**config.mk**
```make
export PLATFORM = asap7
export DESIGN_NAME = cpu_int_ctrl
export DESIGN_NICKNAME = d
export VERILOG_FILES = /design/src/rtl/cpu_int_ctrl.sv
export SDC_FILE = /design/constraint.sdc
export NUM_CORES = 1
export LEC_CHECK = 0
export ABC_AREA = 1
export BUFFER_PORTS_ARGS = -buffer_cell BUFx2_ASAP7_75t_R
export CAP_MARGIN = 20
export CORE_MARGIN = 1
export CORE_UTILIZATION = 45
export CORNER = TC
export DETAILED_ROUTE_END_ITERATION = 16
export PLACE_DENSITY = 0.83
export SETUP_SLACK_MARGIN = 5.0
export SKIP_LAST_GASP = 1
export SYNTH_ARGS = -nofsm -noshare
export SYNTH_HDL_FRONTEND = slang
export SYNTH_SLANG_ARGS = --single-unit
```
**constraint.sdc**
```tcl
# times in ps, capacitances in fF
create_clock -name clk -period 335 [get_ports clk]
set_input_delay 50.25 -clock clk [delete_from_list [all_inputs] [get_ports clk]]
set_output_delay 50.25 -clock clk [all_outputs]
set_load 3 [all_outputs]
```
**src/rtl/cpu_int_ctrl.sv**
```systemverilog
// Interrupt/reset entry controller: picks the winning source, injects the
// vector fetch instruction into the front end and sequences the pipeline holds.
//
// state      | meaning
// -----------+------------------------------------------------------------
// S_RESET    | held by a_rst; leaves for VECTOR on the first edge after
// S_VECTOR   | injected instruction/argument presented to the front end
// S_SKIP     | one issue slot consumed after the injected instruction
// S_RUN      | normal execution, sources are sampled here
// S_WAIT_SF  | decode stalled until the status-flag request is satisfied
// S_WAIT_INT | WAI: sleeping until rst, NMI or a live IRQ
// S_STOP     | STP: only rst wakes the core
module cpu_int_ctrl #(
    parameter int          N_IRQ    = 4,
    parameter logic [15:0] VEC_BASE = 16'hFFE0,
    parameter logic [15:0] IR_RST   = 16'h132C,
    parameter logic [15:0] IR_INT   = 16'h8322
) (
    input  logic             clk,
    input  logic             a_rst,
    input  logic             rst,
    input  logic             nmi,
    input  logic             brk,
    input  logic [N_IRQ-1:0] irq,
    input  logic [N_IRQ-1:0] irq_en,
    input  logic             op_wai,
    input  logic             op_stp,
    input  logic             op_rti,
    input  logic             op_sei,
    input  logic             op_cli,
    input  logic             ex_free_slot,
    input  logic             sf_query,
    input  logic             sf_busy,
    input  logic             sf_rdy,
    output logic [15:0]      int_ir,
    output logic [15:0]      int_k,
    output logic             replace_ir,
    output logic             replace_k,
    output logic             hold_fetch,
    output logic             hold_decode,
    output logic             nmi_ack,
    output logic [N_IRQ-1:0] irq_ack
);

    typedef enum logic [2:0] {
        S_RESET,
        S_VECTOR,
        S_SKIP,
        S_RUN,
        S_WAIT_SF,
        S_WAIT_INT,
        S_STOP
    } state_t;

    localparam logic [3:0] SLOT_RST  = 4'd0;
    localparam logic [3:0] SLOT_NMI  = 4'd1;
    localparam logic [3:0] SLOT_BRK  = 4'd2;
    localparam logic [3:0] SLOT_IRQ0 = 4'd3;

    state_t           state;
    state_t           state_nxt;
    logic [3:0]       slot;
    logic [3:0]       slot_nxt;
    logic             i_mask;
    logic             nmi_prev;
    logic             nmi_pend;
    logic             nmi_edge;
    logic             sf_status;
    logic [N_IRQ-1:0] irq_live;
    logic             irq_any;
    logic [3:0]       irq_slot;
    logic [3:0]       run_slot;
    logic [3:0]       wait_slot;
    logic             any_pend;
    logic             enter_vec;

    assign nmi_edge = nmi & ~nmi_prev;
    assign irq_live = irq & irq_en & {N_IRQ{~i_mask}};
    assign irq_any  = |irq_live;
    assign any_pend = rst | nmi_pend | brk | irq_any;

    // Lowest-numbered live line wins; scanning downward lets it overwrite.
    always_comb begin
        irq_slot = SLOT_IRQ0;
        for (int i = N_IRQ - 1; i >= 0; i--) begin
            if (irq_live[i]) irq_slot = SLOT_IRQ0 + 4'(i);
        end
    end

    always_comb begin
        if (rst)           run_slot = SLOT_RST;
        else if (nmi_pend) run_slot = SLOT_NMI;
        else if (brk)      run_slot = SLOT_BRK;
        else               run_slot = irq_slot;
    end

    // WAI wakes on everything except a software break.
    always_comb begin
        if (rst)           wait_slot = SLOT_RST;
        else if (nmi_pend) wait_slot = SLOT_NMI;
        else               wait_slot = irq_slot;
    end

    always_comb begin
        state_nxt = state;
        slot_nxt  = slot;
        case (state)
            S_RESET: begin
                state_nxt = S_VECTOR;
                slot_nxt  = SLOT_RST;
            end
            S_VECTOR: begin
                if (ex_free_slot) state_nxt = S_SKIP;
            end
            S_SKIP: begin
                if (ex_free_slot) state_nxt = S_RUN;
            end
            S_RUN: begin
                if (sf_status && sf_query) begin
                    state_nxt = S_WAIT_SF;
                end else if (any_pend && ex_free_slot) begin
                    state_nxt = S_VECTOR;
                    slot_nxt  = run_slot;
                end else if (op_stp) begin
                    state_nxt = S_STOP;
                end else if (op_wai) begin
                    state_nxt = S_WAIT_INT;
                end
            end
            S_WAIT_SF: begin
                if (sf_rdy) state_nxt = S_RUN;
            end
            S_WAIT_INT: begin
                if (rst || nmi_pend || irq_any) begin
                    state_nxt = S_VECTOR;
                    slot_nxt  = wait_slot;
                end
            end
            S_STOP: begin
                if (rst) begin
                    state_nxt = S_VECTOR;
                    slot_nxt  = SLOT_RST;
                end
            end
            default: begin
                state_nxt = S_RESET;
                slot_nxt  = SLOT_RST;
            end
        endcase
        if (rst && state != S_RESET) begin
            state_nxt = S_VECTOR;
            slot_nxt  = SLOT_RST;
        end
    end

    // A sync reset while already in VECTOR counts as a fresh entry.
    assign enter_vec = (state_nxt == S_VECTOR) && ((state != S_VECTOR) || rst);

    always_comb begin
        nmi_ack = enter_vec && (slot_nxt == SLOT_NMI);
        irq_ack = '0;
        for (int i = 0; i < N_IRQ; i++) begin
            irq_ack[i] = enter_vec && (slot_nxt == SLOT_IRQ0 + 4'(i));
        end
    end

    always_ff @(posedge clk or posedge a_rst) begin
        if (a_rst) begin
            state     <= S_RESET;
            slot      <= SLOT_RST;
            i_mask    <= 1'b1;
            nmi_prev  <= 1'b0;
            nmi_pend  <= 1'b0;
            sf_status <= 1'b0;
        end else begin
            state    <= state_nxt;
            slot     <= slot_nxt;
            nmi_prev <= nmi;
            nmi_pend <= nmi_edge | (nmi_pend & ~nmi_ack);
            if (enter_vec || op_sei)     i_mask <= 1'b1;
            else if (op_rti || op_cli)   i_mask <= 1'b0;
            if (sf_status) sf_status <= ~sf_rdy | sf_busy;
            else           sf_status <= sf_busy;
        end
    end

    assign int_k       = VEC_BASE + {11'd0, slot, 1'b0};
    assign int_ir      = (slot == SLOT_RST) ? IR_RST : IR_INT;
    assign replace_ir  = (state == S_VECTOR);
    assign replace_k   = (state == S_VECTOR);
    assign hold_fetch  = (state_nxt != S_RUN);
    assign hold_decode = (state_nxt != S_VECTOR) && (state_nxt != S_RUN);

endmodule

```
Yosys cells after proc, flatten, opt, wreduce, memory -nomap -nowiden. Cells that the tools add are included.

Eq/ne operators: 15. $mul: 0. $add $sub $neg: 1. Bitwise gates (word level): 13. Shift operators: 0. Mux-type cells: 30. Reductions and logical operators: 21. Magnitude comparators: 0. Divide/modulo/power cells: 0.

Operators by type and width (number): 2-to-1 mux 4 bit (13); 2-to-1 mux 3 bit (11); one-hot mux 3 bit (7 select lines) (1); 2-to-1 mux 16 bit (1); one-hot mux 4 bit (4 select lines) (1); equality test 4 x 3 -> 1 bit, second input constant (3); logical AND 1 bit (10); equality test 3 bit, second input constant (3); bitwise AND 4 bit (2); adder 6 x 6 -> 7 bit, first input constant (1); equality test 3 x 1 -> 1 bit, second input constant (2); equality test 3 x 2 -> 1 bit, second input constant (2); != test 3 x 1 -> 1 bit, second input constant (2); logical OR 1 bit (5); OR 1 bit (5); equality test 4 x 1 -> 1 bit, second input constant (1); equality test 4 x 2 -> 1 bit, second input constant (1); logical NOT 4 bit (1); inverter 1 bit (4); OR reduction 4 bit (1); logical NOT 3 bit (1); 2-to-1 mux 1 bit (3); != test 3 x 2 -> 1 bit, second input constant (1); nonzero test 3 bit (1); other kinds (3) (4).

Memory bits (read-only): 0. Logic and storage cells: 86. Memory bits (writable): 0. Bits of input ports: 22. Flip-flop bits (word level): 11. Memories: 0. Latch bits: 0.

Logic depth before layout (Yosys ltp). Gate-level depths: netlist (run 1).

Depth in word-level cells: 18. Mapped depth: 13.

Worst setup path after synthesis (run 1). OpenSTA, ideal clock, no wires.

Path type: register to output. From: reg state[0]. To: out irq_ack[2]. Stages on the path, launching flop included: 13. Arrival time: 319.0 ps. Setup slack: -34.2 ps. Required time: 284.8 ps. Cell sequence: DFFASRHQNx1 -> INVx4 -> AND3x1 -> BUFx6f -> NOR2x1 -> AND2x2 -> INVx1 -> NOR2x1 -> NAND2x1 -> AND2x4 -> NOR2x2 -> NOR2x2 -> AND4x2.

Elaborated cells on any way between the ends: 29. Classes of those cells: 9 x eq/ne; 13 x mux; 7 x reduce/logical.

RTL lines: from (decl) (line 60) `state_t state;`; from (signal assigned) (line 176) `state <= state_nxt;`; equality test 3 x 1 -> 1 bit; named net replace_ir (line 37) `output logic replace_ir,`; OR reduction 3 bit (no source line); one-hot mux 4 bit (4 select lines) (line 107) `case (state)`; 2-to-1 mux 4 bit (line 150) `if (rst && state != S_RESET) begin`; named net slot_nxt[2] (line 63) `logic [3:0] slot_nxt;`; equality test 4 x 3 -> 1 bit (line 163) `irq_ack[i] = enter_vec && (slot_nxt == SLOT_IRQ0 + 4'(i));`; logical AND 1 bit (line 163); to (decl) (line 42) `output logic [N_IRQ-1:0] irq_ack`.

The timed path passes the listed nets, and every way through them passes these cells.

Worst setup path in the final report (run 1).
From: reg i_mask. To: out nmi_ack.

Cells in the longest elaborated chain, start to end: 15. Elaborated cells on any way between the ends: 29. Classes of those cells: 2 x eq/ne; 19 x mux; 3 x bitwise; 5 x reduce/logical.

Ends and longest elaborated chain: from (decl) (line 64) `logic i_mask;`; from (signal assigned) (line 171) `i_mask <= 1'b1;`; from (signal assigned) (line 180) `if (enter_vec || op_sei) i_mask <= 1'b1;`; from (signal assigned) (line 181) `else if (op_rti || op_cli) i_mask <= 1'b0;`; inverter 1 bit * (line 78) `assign irq_live = irq & irq_en & {N_IRQ{~i_mask}};`; bitwise AND 4 bit * (line 78); 2-to-1 mux 3 bit (line 86) `if (irq_live[i]) irq_slot = SLOT_IRQ0 + 4'(i);`; 2-to-1 mux 4 bit (3 in a row) (line 86); 2-to-1 mux 4 bit (line 93) `else if (brk) run_slot = SLOT_BRK;`; 2-to-1 mux 4 bit (line 92) `else if (nmi_pend) run_slot = SLOT_NMI;`; 2-to-1 mux 4 bit (line 91) `if (rst) run_slot = SLOT_RST;`; 2-to-1 mux 4 bit (line 121) `end else if (any_pend && ex_free_slot) begin`; 2-to-1 mux 4 bit (line 119) `if (sf_status && sf_query) begin`; one-hot mux 4 bit (4 select lines) (line 107); 2-to-1 mux 4 bit (line 150); equality test 4 x 1 -> 1 bit (line 160) `nmi_ack = enter_vec && (slot_nxt == SLOT_NMI);`; logical AND 1 bit * (line 160); to (decl) (line 41) `output logic nmi_ack,`.

Mark *: on every way between the ends. The rest lies on a longest branch, timed or not.

==> summary.md, run 1 <==
The run finished, with violations left. The final reports fail on negative setup slack. The tools report the reported max-cap violation count as 0.

The detail route stage leaves a number of antenna-violating nets equal to 0. No sink is reached through more buffers than the 2 on the longest clock path. The average instance area after synthesis was 0.112 µm². The tools report the final-report max-slew violation count as 0.

The first detailed-routing pass ran for 2 iterations. The synthesized instance count is 181. The power density over cell area is 13500 mW/mm². Counting flops and latches in the post-synthesis netlist gives 11. Summed over all nets, the half-perimeter wirelength after detailed placement is 396 µm. The highest clock rate was 2410 MHz; the width of the die was 8.71 µm. The worst-case clock skew came out at 2.37 ps.

The post-placement worst setup slack came out at -44.7 ps. The prevailing post-synth register cell is DFFASRHQNx1_ASAP7_75t_R. The tools report the routed via count as 1682. The count of cells in the finished layout, fillers not included, comes to 323. In this run the static leakage power is 27.1 nW.

The tools report the number of cell rows as 24. The logs give 11.4 ps for the worst hold slack and 285 ps for the critical path required time. Counting the fill cells in the layout gives 218. The run gives 3 as the number of buffers created by CTS. The final wirelength came out at 445 µm. The cell chosen for the clock root was BUFx2_ASAP7_75t_R. The kind of launch point of the worst setup path is a flop. For the headroom to the max-slew limit, the log shows 70.4%. For the final critical-path setup slack, the log shows -80.3 ps. The core region is 43.0 µm². The area of all placed cells without fillers is 29.4 µm². The min-delay analysis places its worst path in the category input pin to flop. The final routed DRC violation total is 0, and the worst-path maximum fanout is 5.

For the worst setup path, the data arrival time is 365 ps. The final critical delay including setup and external delays is 415 ps. TritonCTS built the clock tree.

The number of global-route vias before repair was 1758; the clock edge transition at the registers on the reported setup and hold paths was 21 ps. The logs give 27.7 µm² for the area of placed instances and 9 for the number of setup violations in the final report. After global routing the overflow that remains totals 0.

The die is 8.71 µm tall. The maximum level of the CTS H-tree came out at 1. The classification of the worst setup path is flop to output pin. The worst-skew pair later-pin latency was 41 ps. The period utilization was 124%. After detailed routing, the average wire length per cell comes to 1.38 µm.

The area growth from synthesis to layout was 45.2%. The final layout net count came out at 298. The final total negative setup slack is -527 ps. The fraction of layout instances using a drive strength above 1 is 47.3%, and the overall power consumption is 0.398 mW. For the total inserted antenna cells, the log shows 0. The count of cell types in the netlist came out at 31. Setup repair after global routing could not meet its margin everywhere. The run gives 12 as the largest net degree at the start of global routing. For the final count of hold timing violations, the log shows 0. The area enclosed by the die boundary was 75.9 µm²; the number of sinks driven by the clock tree was 11. The tools report the endpoint type of the worst setup path as an output pin. The first global-routing pass estimated 737 µm of wire. At the end of routability-driven placement, the weighted congestion stood at 0.506.

Input and output buffers added on the ports amount to 39. After the first detailed-routing iteration, the DRC count stood at 13. Of all flip-flops after synthesis, the portion carrying an async set or reset was 100%. After detailed routing, the number of vias per cell comes to 5.21. Post-synthesis instance area: 20.3 µm². Once placement completed, the tool counted placed cells totaling 315.

The run gives 1 as the Yosys warning count. The tools report the initial core utilization as 47.1%. Pin placement for this block handled 63 I/O pins. The run gives 7.43% as the global router's overall resource usage. The share of synthesized area occupied by flip-flops and latches is 20.6%, and the transition time at the pin with the least slew margin is 94.6 ps.

The worst ir drop on vdd was 2.79 mV. Cells fill 68.4% of the core in the end.
-- where the power goes --
| group | internal, mW | switching (mW) | total (mW) | leakage (nW) |
|---|---|---|---|---|
| clock | 0.0121 | 0.0134 | 0.0255 | 0.273 |
| sequential | 0.0421 | 0.0109 | 0.0530 | 1.83 |
| combinational | 0.154 | 0.166 | 0.320 | 25.0 |
| total | 0.208 | 0.190 | 0.398 | 27.1 |
-- final cells by class --
class,instances,area [µm²],share of cell area (%)
tap,48,1.40,4.76
multi-input combinational,107,12.8,43.6
tie,34,1.49,5.05
clock buffer,4,0.292,0.991
inverter,31,1.55,5.25
sequential,11,4.17,14.2
timing repair buffer,88,7.70,26.2
-- critical path: stages, from the launching register on --
cell	delay, ps
DFFASRHQNx1_ASAP7_75t_R	67
BUFx6f_ASAP7_75t_R	29
NAND3x2_ASAP7_75t_R	22
BUFx6f_ASAP7_75t_R	21
NAND3x2_ASAP7_75t_R	11
OAI21x1_ASAP7_75t_R	18
OAI21x1_ASAP7_75t_R	24
OAI21x1_ASAP7_75t_R	26
AOI211x1_ASAP7_75t_R	42
NAND2x2_ASAP7_75t_R	25
NOR2x1_ASAP7_75t_R	14
BUFx3_ASAP7_75t_R	23
-- path summary, 6_finish.rpt --
path,startpoint,to,slack [ps],cells past startpoint
max,i_mask,nmi_ack,-80,11
min,nmi,nmi_prev,11,1
max reg2reg,i_mask,nmi_pend,-31,13
min reg2reg,sf_status,sf_status,72,2
max in group asynchronous,a_rst,i_mask,259,2
min in group asynchronous,a_rst,sf_status,26,2
-- placed cells by master (no fill, tap or decap), types with 4 or more instances in the layout --
master and count:
BUFx2_ASAP7_75t_R 36, NAND2x2_ASAP7_75t_R 6, INVx2_ASAP7_75t_R 4, TIEHIx1_ASAP7_75t_R 25, AOI21x1_ASAP7_75t_R 10, INVx1_ASAP7_75t_R 24
BUFx6f_ASAP7_75t_R 8, OAI21x1_ASAP7_75t_R 12, NAND3x2_ASAP7_75t_R 5, OA21x2_ASAP7_75t_R 4, TIELOx1_ASAP7_75t_R 9, AND3x1_ASAP7_75t_R 6
BUFx3_ASAP7_75t_R 48, NAND3x1_ASAP7_75t_R 6, NOR2x2_ASAP7_75t_R 6, DFFASRHQNx1_ASAP7_75t_R 11, NAND2x1_ASAP7_75t_R 18, NOR2x1_ASAP7_75t_R 14
AO21x1_ASAP7_75t_R 4
-- synthesized netlist by cell type, types with 3 or more instances --
cell type	n	share of area, %
NOR2x1_ASAP7_75t_R	16	6.9
OA21x2_ASAP7_75t_R	4	2.0
NAND3x1_ASAP7_75t_R	10	7.9
AND3x1_ASAP7_75t_R	8	3.5
INVx1_ASAP7_75t_R	27	5.8
OAI21x1_ASAP7_75t_R	12	6.9
AOI21x1_ASAP7_75t_R	10	5.8
NAND2x2_ASAP7_75t_R	5	3.6
BUFx2_ASAP7_75t_R	27	9.7
BUFx6f_ASAP7_75t_R	3	2.2
AO21x1_ASAP7_75t_R	4	1.7
DFFASRHQNx1_ASAP7_75t_R	11	21
NOR2x2_ASAP7_75t_R	4	2.9
NAND2x1_ASAP7_75t_R	19	8.2
-- logic make-up (layout without fill, tap and decap cells) --
| group | after synthesis | after routing | synth area share (%) |
|---|---|---|---|
| simple gates | 75 | 75 | 41.6 |
| buf+inv | 61 | 123 | 19.3 |
| compound gates | 32 | 32 | 18.1 |
| flops | 11 | 11 | 20.6 |
| other cells | 2 | 34 | 0.432 |
-- flip-flops by register name (all words and copies together), names as in the netlist --
signal / cells
i_mask: 1
nmi_pend: 1
nmi_prev: 1
sf_status: 1
slot: 4
state: 3
-- timing repair --
action | in CTS | in global routing
endpoints found under the hold margin | 0 | 0
setup buffers | 3 | 2
gates cloned | 0 | 0
pin swaps | 14 | 12
hold buffers | 0 | 0
setup endpoints to repair | 8 | 9
gates resized for setup | 17 | 4
-- metal layers --
layer	share of wire [%]	global-route usage [%]	vias up	wire, µm
M1	-	-	693	-
M2	31	13.3	854	139
M3	52	16.4	89	232
M4	7.6	2.38	46	34
M5	8.5	3.85	0	38
M6	0	0	0	0
M7	0	0	-	0
(Power assumes the default switching activity.)
==> inputs of run 2 (changes only) <==
--- a/config.mk
+++ b/config.mk
@@ -12,7 +12,7 @@
 export CORE_UTILIZATION = 45
 export CORNER = TC
 export DETAILED_ROUTE_END_ITERATION = 16
-export PLACE_DENSITY = 0.83
+export PLACE_DENSITY = 0.8
 export SETUP_SLACK_MARGIN = 5.0
 export SKIP_LAST_GASP = 1
 export SYNTH_ARGS = -nofsm -noshare
==> constraint.sdc (replaced) <==
# times in ps, capacitances in fF
create_clock -name clk -period 430 [get_ports clk]
set_input_delay 64.5 -clock clk [delete_from_list [all_inputs] [get_ports clk]]
set_output_delay 64.5 -clock clk [all_outputs]
set_load 3 [all_outputs]
==> run 2 against run 1 <==
  * The flow still finishes with violations (negative setup slack)
  * Combinational power fell by 30%
  * Die area did not move
  * Count of clock-buffer cells in the layout did not move
  * Final cell count fell by 8.0%
  * Non-clock buffer count fell by 26
  * Critical path depth rose by 2
  * Setup slack improved by 74 ps
  * Via count fell by 2.4%
  * Flip-flop and latch count did not move
  * Critical path type unchanged
  * Critical endpoint is now irq_ack[3]
==> summary.md, run 2 (synthesized netlist as in run 1, its figures left out) <==
The overall power consumption is 0.281 mW (-29%), and the final wirelength is 434 µm (-2.5%). The run gives 3 (unchanged) as the number of buffers created by CTS. The run gives 16.3 ps (+61.0 ps) as the post-placement worst setup slack. The worst ir drop on vdd is 2.32 mV (-17%). Leaving out fill and tap cells, the most frequent cells in the layout are BUFx2_ASAP7_75t_R (38), BUFx3_ASAP7_75t_R (26), TIEHIx1_ASAP7_75t_R (25). Timing would allow up to 2290 MHz. The reported max-cap violation count is 0 (unchanged), and the floorplan die height is 8.71 µm (unchanged).

The critical path goes through BUFx3 > AND3x4 > NOR2x1 > AND2x2 > INVx2 > NOR2x1 > NAND2x1 > AND2x4 > NOR2x2 > NOR2x2 > NAND3x1 > NOR2x1 > BUFx3. Setup slack of the most critical reg-to-reg path: 76 ps (+107 ps). The run gives 63 (unchanged) as the number of top-level pins. The iteration count of the initial detailed-routing pass was 2 (unchanged).

The power density over cell area came out at 10600 mW/mm² (-22%). The final weighted congestion in routability-driven placement was 0.502 (-0.61%). The cell chosen for the clock root was BUFx2_ASAP7_75t_R.

The routed wire length per instance works out to 1.46 µm (+6.1%). The initial core utilization was 47.1% (unchanged); the worst-skew pair later-pin latency was 40 ps (about the same). The final layout net count was 272 (-8.7%); the global router's overall resource usage was 7.32% (-0.11 points). The total inserted antenna cells is 0 (unchanged). The via-per-instance ratio was 5.53 (+6.1%).

In the final layout, the registers with the most flip-flops are slot (4), state (3). The logs give 0 (unchanged) for the number of hold buffers added after CTS and 366 ps (+81 ps) for the critical path required time. The number of global-route vias before repair was 1700 (-3.3%); the number of sinks driven by the clock tree was 11 (unchanged).

The fraction of layout instances using a drive strength above 1 is 40.2% (-7.1 points), and the DRC marker count from the first detailed-route iteration is 6 (-7). The number of flip-flops under the largest register name is 4 (unchanged). The final-report max-slew violation count came out at 0 (unchanged). The transition time at the pin with the least slew margin was 94.7 ps (+0.0518 ps); the worst-case clock skew was 2.47 ps (+0.103 ps). The run finished, with violations left. The maximum buffer depth of the clock tree is 2 (unchanged). The worst stage delay on the critical path works out to 81 ps (+14 ps). The number of buffers and inverters on the critical path works out to 3 (unchanged). The width of the die was 8.71 µm (unchanged). The run gives 12.6 µm² (-1.6%) as the combined area of the multi-input logic cells. The slowest stage of the critical path is the DFFASRHQNx1_ASAP7_75t_R cell. The tools report the first-pass GRT wire length as 708 µm (-3.9%).

The run gives -6.10 ps (+74.2 ps) as the final critical-path setup slack. Remaining global-route overflow: 0 (unchanged). The setup path with the least slack is of type flop to output pin.

The quantity of I/O buffers inserted on ports came out at 39 (unchanged). The final critical delay including setup and external delays was 436 ps; the area growth from synthesis to layout was 31.2%. The final reports fail on negative setup slack.

Remaining antenna violation count after routing: 0 (unchanged). The largest register by flop count is slot. Period utilization: 101%. STA classifies the critical path endpoint as an output pin.

STA classifies the critical path startpoint as a flop. The run gives 1 (unchanged) as the maximum level of the CTS H-tree. The final count of hold timing violations was 0 (unchanged); the clock edge transition at the registers on the reported setup and hold paths was 21 ps (about the same).

The logs give 12 (unchanged) for the largest net degree at the start of global routing and 372 ps (+7 ps) for the worst endpoint data arrival time. Leaving out fill and tap cells, the most frequent cell in the layout is BUFx2_ASAP7_75t_R. The logs give 22.3 nW (-18%) for the leakage power figure and 1641 (-2.4%) for the routed via count.

The run gives 297 (-8.0%) as the non-filler instance count after layout. For the area occupied by registers, the log shows 4.17 µm² (unchanged). The area of the placeable core is 43.0 µm² (unchanged), and the number of filler cells placed in the layout is 259 (+19%).

The worst hold slack came out at 25.0 ps (+13.6 ps). The number of setup violations in the final report came out at 4 (-5). The area enclosed by the die boundary was 75.9 µm² (unchanged); the worst-path maximum fanout was 4 (-1). For the final routed DRC violation total, the log shows 0 (unchanged). Among the stages of the critical path, the cell type that occurs most often is NOR2x1_ASAP7_75t_R. Broken down by cell family, the worst path's largest delay share belongs to simple AND/OR/NAND/NOR gates. The number of cell rows came out at 24 (unchanged).

TritonCTS built the clock tree. The logs give -14.7 ps (+512 ps) for the final total negative setup slack and 274 (-13%) for the total instance count after detailed placement. Setup repair after global routing could not meet its margin everywhere. The tools report the half-perimeter wire length after detailed placement as 357 µm (-9.9%).

The headroom to the max-slew limit came out at 70.4% (about the same). Worst hold-check path type: input pin to flop.
-- run 2: worst register-to-register path, stage delays in order (launching register included) --
cell and delay [ps]:
DFFASRHQNx1_ASAP7_75t_R 81, BUFx3_ASAP7_75t_R 32, AND3x4_ASAP7_75t_R 28, NOR2x1_ASAP7_75t_R 10, AND2x2_ASAP7_75t_R 23, INVx2_ASAP7_75t_R 8
NOR2x1_ASAP7_75t_R 15, BUFx3_ASAP7_75t_R 21, AOI21x1_ASAP7_75t_R 10, OAI21x1_ASAP7_75t_R 29, NOR2x2_ASAP7_75t_R 21, NAND2x2_ASAP7_75t_R 16
BUFx3_ASAP7_75t_R 19, OAI21x1_ASAP7_75t_R 13, NAND2x2_ASAP7_75t_R 12
-- run 2: metrics by stage --
| step | instance area [µm²] | utilization (%) |
|---|---|---|
| 2_1_floorplan | 21.7 | - |
| 3_3_place_gp | 23.9 | 55.4 |
| 3_5_place_dp | 23.9 | 55.4 |
| 4_1_cts | 25.9 | 60.1 |
| 5_1_grt | 26.6 | 61.8 |
| 6_report | 26.6 | 61.8 |
-- run 2: where the power goes --
part           switching [mW]  leakage, nW  internal, mW
clock network         0.00991        0.273       0.00941
logic                   0.124         20.2        0.0986
registers             0.00617         1.83        0.0328
-- run 2: final timing paths --
path | start | endpoint | depth (start not counted)
hold / removal | nmi | nmi_prev | 1
setup / recovery | state[0] | irq_ack[3] | 13
setup reg to reg | state[0] | nmi_pend | 14
hold reg to reg | nmi_prev | nmi_pend | 2
max in group asynchronous | a_rst | i_mask | 2
min in group asynchronous | a_rst | sf_status | 2
-- run 2: cell type report --
type / instances / share of cell area [%]
multi-input cells: 107 / 47.5
repair buffers: 62 / 19.0
flip-flops and latches: 11 / 15.7
inverters: 31 / 5.87
tie cells: 34 / 5.60
well taps: 48 / 5.27
clock buffers: 4 / 1.10
-- run 2: what timing repair did --
action | CTS | global route
resized for setup | 12 | 6
setup buffers | 14 | 5
pin swaps | 12 | 8
cloned | 0 | 0
setup endpoints to repair | 5 | 5
-- run 2: per-layer routing --
| layer | global-route usage (%) | wire length [µm] | up-vias |
|---|---|---|---|
| M1 | - | - | 644 |
| M2 | 13.3 | 133 | 856 |
| M3 | 15.2 | 220 | 96 |
| M4 | 2.27 | 39 | 45 |
| M5 | 4.86 | 41 | 0 |
| M6 | 0 | 0 | 0 |
| M7 | 0 | 0 | - |
==> inputs of run 3 (changes only) <==
--- a/config.mk
+++ b/config.mk
@@ -8,6 +8,7 @@
 export ABC_AREA = 1
 export BUFFER_PORTS_ARGS = -buffer_cell BUFx2_ASAP7_75t_R
 export CAP_MARGIN = 20
+export CORE_ASPECT_RATIO = 0.6
 export CORE_MARGIN = 1
 export CORE_UTILIZATION = 45
 export CORNER = TC
==> run 3 against run 2 <==
  * The flow still finishes with violations (negative setup slack)
  * Combinational power about the same
  * Die area increased by 1.2%
  * Power up 0.45%
  * Non-clock buffer count increased by 4
  * Highest routed layer unchanged
  * Sequential power shrank 2%
  * Clock skew increased by 0.74 ps
  * Critical endpoint is now irq_ack[1]
  * Largest power group unchanged
  * Critical path type unchanged
  * Critical path depth unchanged
==> summary.md, run 3 (synthesized netlist as in run 1, its figures left out) <==
Critical path required time: 366 ps (about the same). The run gives -1.08 ps (+5.02 ps) as the final critical-path setup slack. Setup repair after global routing could not meet its margin everywhere. Transition time at the pin with the least slew margin: 102 ps (+7.39 ps). The area of the placeable core was 41.7 µm² (-3.0%). The final critical delay including setup and external delays came out at 431 ps (-5.02 ps). Largest delay contributor family on the critical path: simple AND/OR/NAND/NOR gates.

The tools report the worst-skew pair later-pin latency as 41 ps (about the same). The leakage power figure is 23.7 nW (+6.3%). Final wirelength: 450 µm (+3.7%).

Final-report max-slew violation count: 0 (unchanged). Hold path startpoint: nmi. The reported max-cap violation count came out at 0 (unchanged).

The worst hold slack is 25.2 ps (+0.221 ps), and the worst-case clock skew is 3.21 ps (+0.740 ps). The DRC marker count from the first detailed-route iteration is 16 (+10), and the post-placement worst setup slack is 17.3 ps (+0.958 ps). The worst ir drop on vdd came out at 3.34 mV (+44%). The endpoint type of the worst setup path is an output pin.

The period utilization was 100% (-1.2 points); the initial core utilization was 48.6% (+1.5 points). The power density over cell area works out to 10400 mW/mm² (-1.3%). Total inserted antenna cells: 0 (unchanged). The routed wire length per instance was 1.56 µm (+6.6%). The tools report the number of top-level pins as 63 (unchanged).

The top cell types in the final layout, fill and taps aside, are BUFx2_ASAP7_75t_R (39), BUFx3_ASAP7_75t_R (28), TIEHIx1_ASAP7_75t_R (25). The number of buffers created by CTS is 3 (unchanged), and the floorplan die height is 7.20 µm (-17%). The tools report the worst endpoint data arrival time as 367 ps (-5 ps). The most repeated library cell on the critical path was NOR2x2_ASAP7_75t_R.

The via-per-instance ratio works out to 5.86 (+6.0%). The maximum buffer depth of the clock tree is 2 (unchanged), and the quantity of I/O buffers inserted on ports is 39 (unchanged). The tools report the number of sinks driven by the clock tree as 11 (unchanged). Launching point of the worst reg2reg path: state[1].

The worst hold path belongs to the class input pin to flop. The run gives 0.538 (+7.1%) as the final weighted congestion in routability-driven placement. The worst stage delay on the critical path was 79 ps (-2 ps); the final count of hold timing violations was 0 (unchanged). The flow ran to the end, but the final reports show violations.

The width of the die works out to 10.7 µm (+22%). The logs give 13.0 µm² (+3.3%) for the combined area of the multi-input logic cells and 4.17 µm² (unchanged) for the area occupied by registers. The kind of launch point of the worst setup path is a flop. The first-pass GRT wire length is 702 µm (-0.85%). The largest net degree at the start of global routing is 12 (unchanged), and the half-perimeter wire length after detailed placement is 366 µm (+2.5%). The path with the worst hold slack has its endpoint at nmi_prev.

For the number of cell rows, the log shows 18 (-25%). The largest registers in the layout are slot (4), state (3). The run gives 0 (unchanged) as the remaining global-route overflow.

The root buffer cell chosen for the clock tree is BUFx2_ASAP7_75t_R. The number of instances on the worst hold path is 1 (unchanged). The worst-path maximum fanout is 3 (-1), and the overall power consumption is 0.283 mW (+0.45%). The tools report the area enclosed by the die boundary as 76.8 µm² (+1.2%). The final reports fail on negative setup slack. The fraction of layout instances using a drive strength above 1 is 43.9% (+3.7 points), and the number of filler cells placed in the layout is 251 (-3.1%). The clock edge transition at the registers on the reported setup and hold paths is 22 ps (about the same), and the final routed DRC violation total is 0 (unchanged). The classification of the worst setup path was flop to output pin.

Setup slack of the most critical reg-to-reg path: 77 ps (about the same). The largest register by flop count was slot. The critical path goes through BUFx3 > AND3x4 > NOR2x1 > AND2x2 > INVx2 > NOR2x2 > NAND2x2 > AND2x4 > NOR2x2 > NOR2x2 > NAND3x1 > NOR2x1 > BUFx3. The number of cells on the worst reg-to-reg path was 13 (-1). TritonCTS built the clock tree. The remaining antenna violation count after routing was 0 (unchanged). The headroom to the max-slew limit is 68.1% (-2.3 points), and the number of buffers and inverters on the critical path is 3 (unchanged).

The tools report the maximum level of the CTS H-tree as 1 (unchanged). Cell with the largest stage delay on the worst path: DFFASRHQNx1_ASAP7_75t_R. The logs give 7.23% (-0.087 points) for the global router's overall resource usage and 276 (+1.5%) for the final layout net count. The area growth from synthesis to layout is 33.5%. Number of global-route vias before repair: 1550 (-8.8%).

The number of flip-flops under the largest register name is 4 (unchanged). The routed via count is 1693 (+3.2%). For the iteration count of the initial detailed-routing pass, the log shows 2 (unchanged).

The run gives 4 (unchanged) as the number of setup violations in the final report. Leaving out fill and tap cells, the most frequent cell in the layout is BUFx2_ASAP7_75t_R. Critical register-to-register path endpoint: nmi_pend. The highest clock rate is 2320 MHz (+1.2%).
==> run 3: cell types whose count changed in the layout (fill, tap and decap cells not counted), moves of 2 or more <==
cell / before / now
NAND2x1_ASAP7_75t_R: 19 / 17
NOR2x1_ASAP7_75t_R: 15 / 12
NOR2x2_ASAP7_75t_R: 5 / 8
BUFx3_ASAP7_75t_R: 26 / 28
NAND2x2_ASAP7_75t_R: 5 / 7
==> run 3: what timing repair did <==
item	CTS	global route
pin swaps	11	13
hold buffers	0	0
resized for setup	16	7
endpoints found under the setup margin	5	5
endpoints found under the hold margin	0	0
cloned	0	0
setup buffers	14	8
==> run 3: area by class of cell <==
cell class	count	area share, %
Tap cell	36	3.88
Sequential cell	11	15.4
Multi-Input combinational cell	107	48.2
Timing Repair Buffer	66	20.1
Inverter	31	5.82
Tie cell	34	5.50
Clock buffer	4	1.08
==> run 3: routing by layer <==
metal | track usage, % | up-vias | wire, µm
M1 | - | 651 | -
M2 | 16.8 | 864 | 168
M3 | 12.4 | 138 | 191
M4 | 3.74 | 40 | 56
M5 | 2.83 | 0 | 33
M6 | 0 | 0 | 0
M7 | 0 | - | 0
==> run 3: power breakdown <==
part	total [mW]	internal [mW]	switching [mW]	leakage, nW
Combinational	0.225	0.0954	0.129	21.6
Sequential	0.0383	0.0328	0.00544	1.83
Clock	0.0197	0.00942	0.0102	0.273
==> run 3: worst max-delay path by stage <==
| stage | from | endpoint | cells past startpoint |
|---|---|---|---|
| floorplan | state[0] | irq_ack[2] | 12 |
| global placement | state[2] | irq_ack[2] | 10 |
| detailed placement | state[0] | irq_ack[2] | 10 |
| CTS | state[0] | irq_ack[2] | 12 |
| global route | state[1] | nmi_ack | 12 |
| finish | state[0] | irq_ack[1] | 13 |
==> run 3: metrics by stage <==
stage / cells / TNS, ps / instance area (µm²) / util (%)
3_5_place_dp: 263 / 0 / 23.6 / 56.5
2_1_floorplan: 213 / 0 / 21.7 / -
5_1_grt: 289 / -48.2 / 27.1 / 64.8
3_3_place_gp: 263 / 0 / 23.6 / 56.5
6_report: 289 / -2.59 / 27.1 / 64.8
4_1_cts: 281 / -10.0 / 26.0 / 62.2
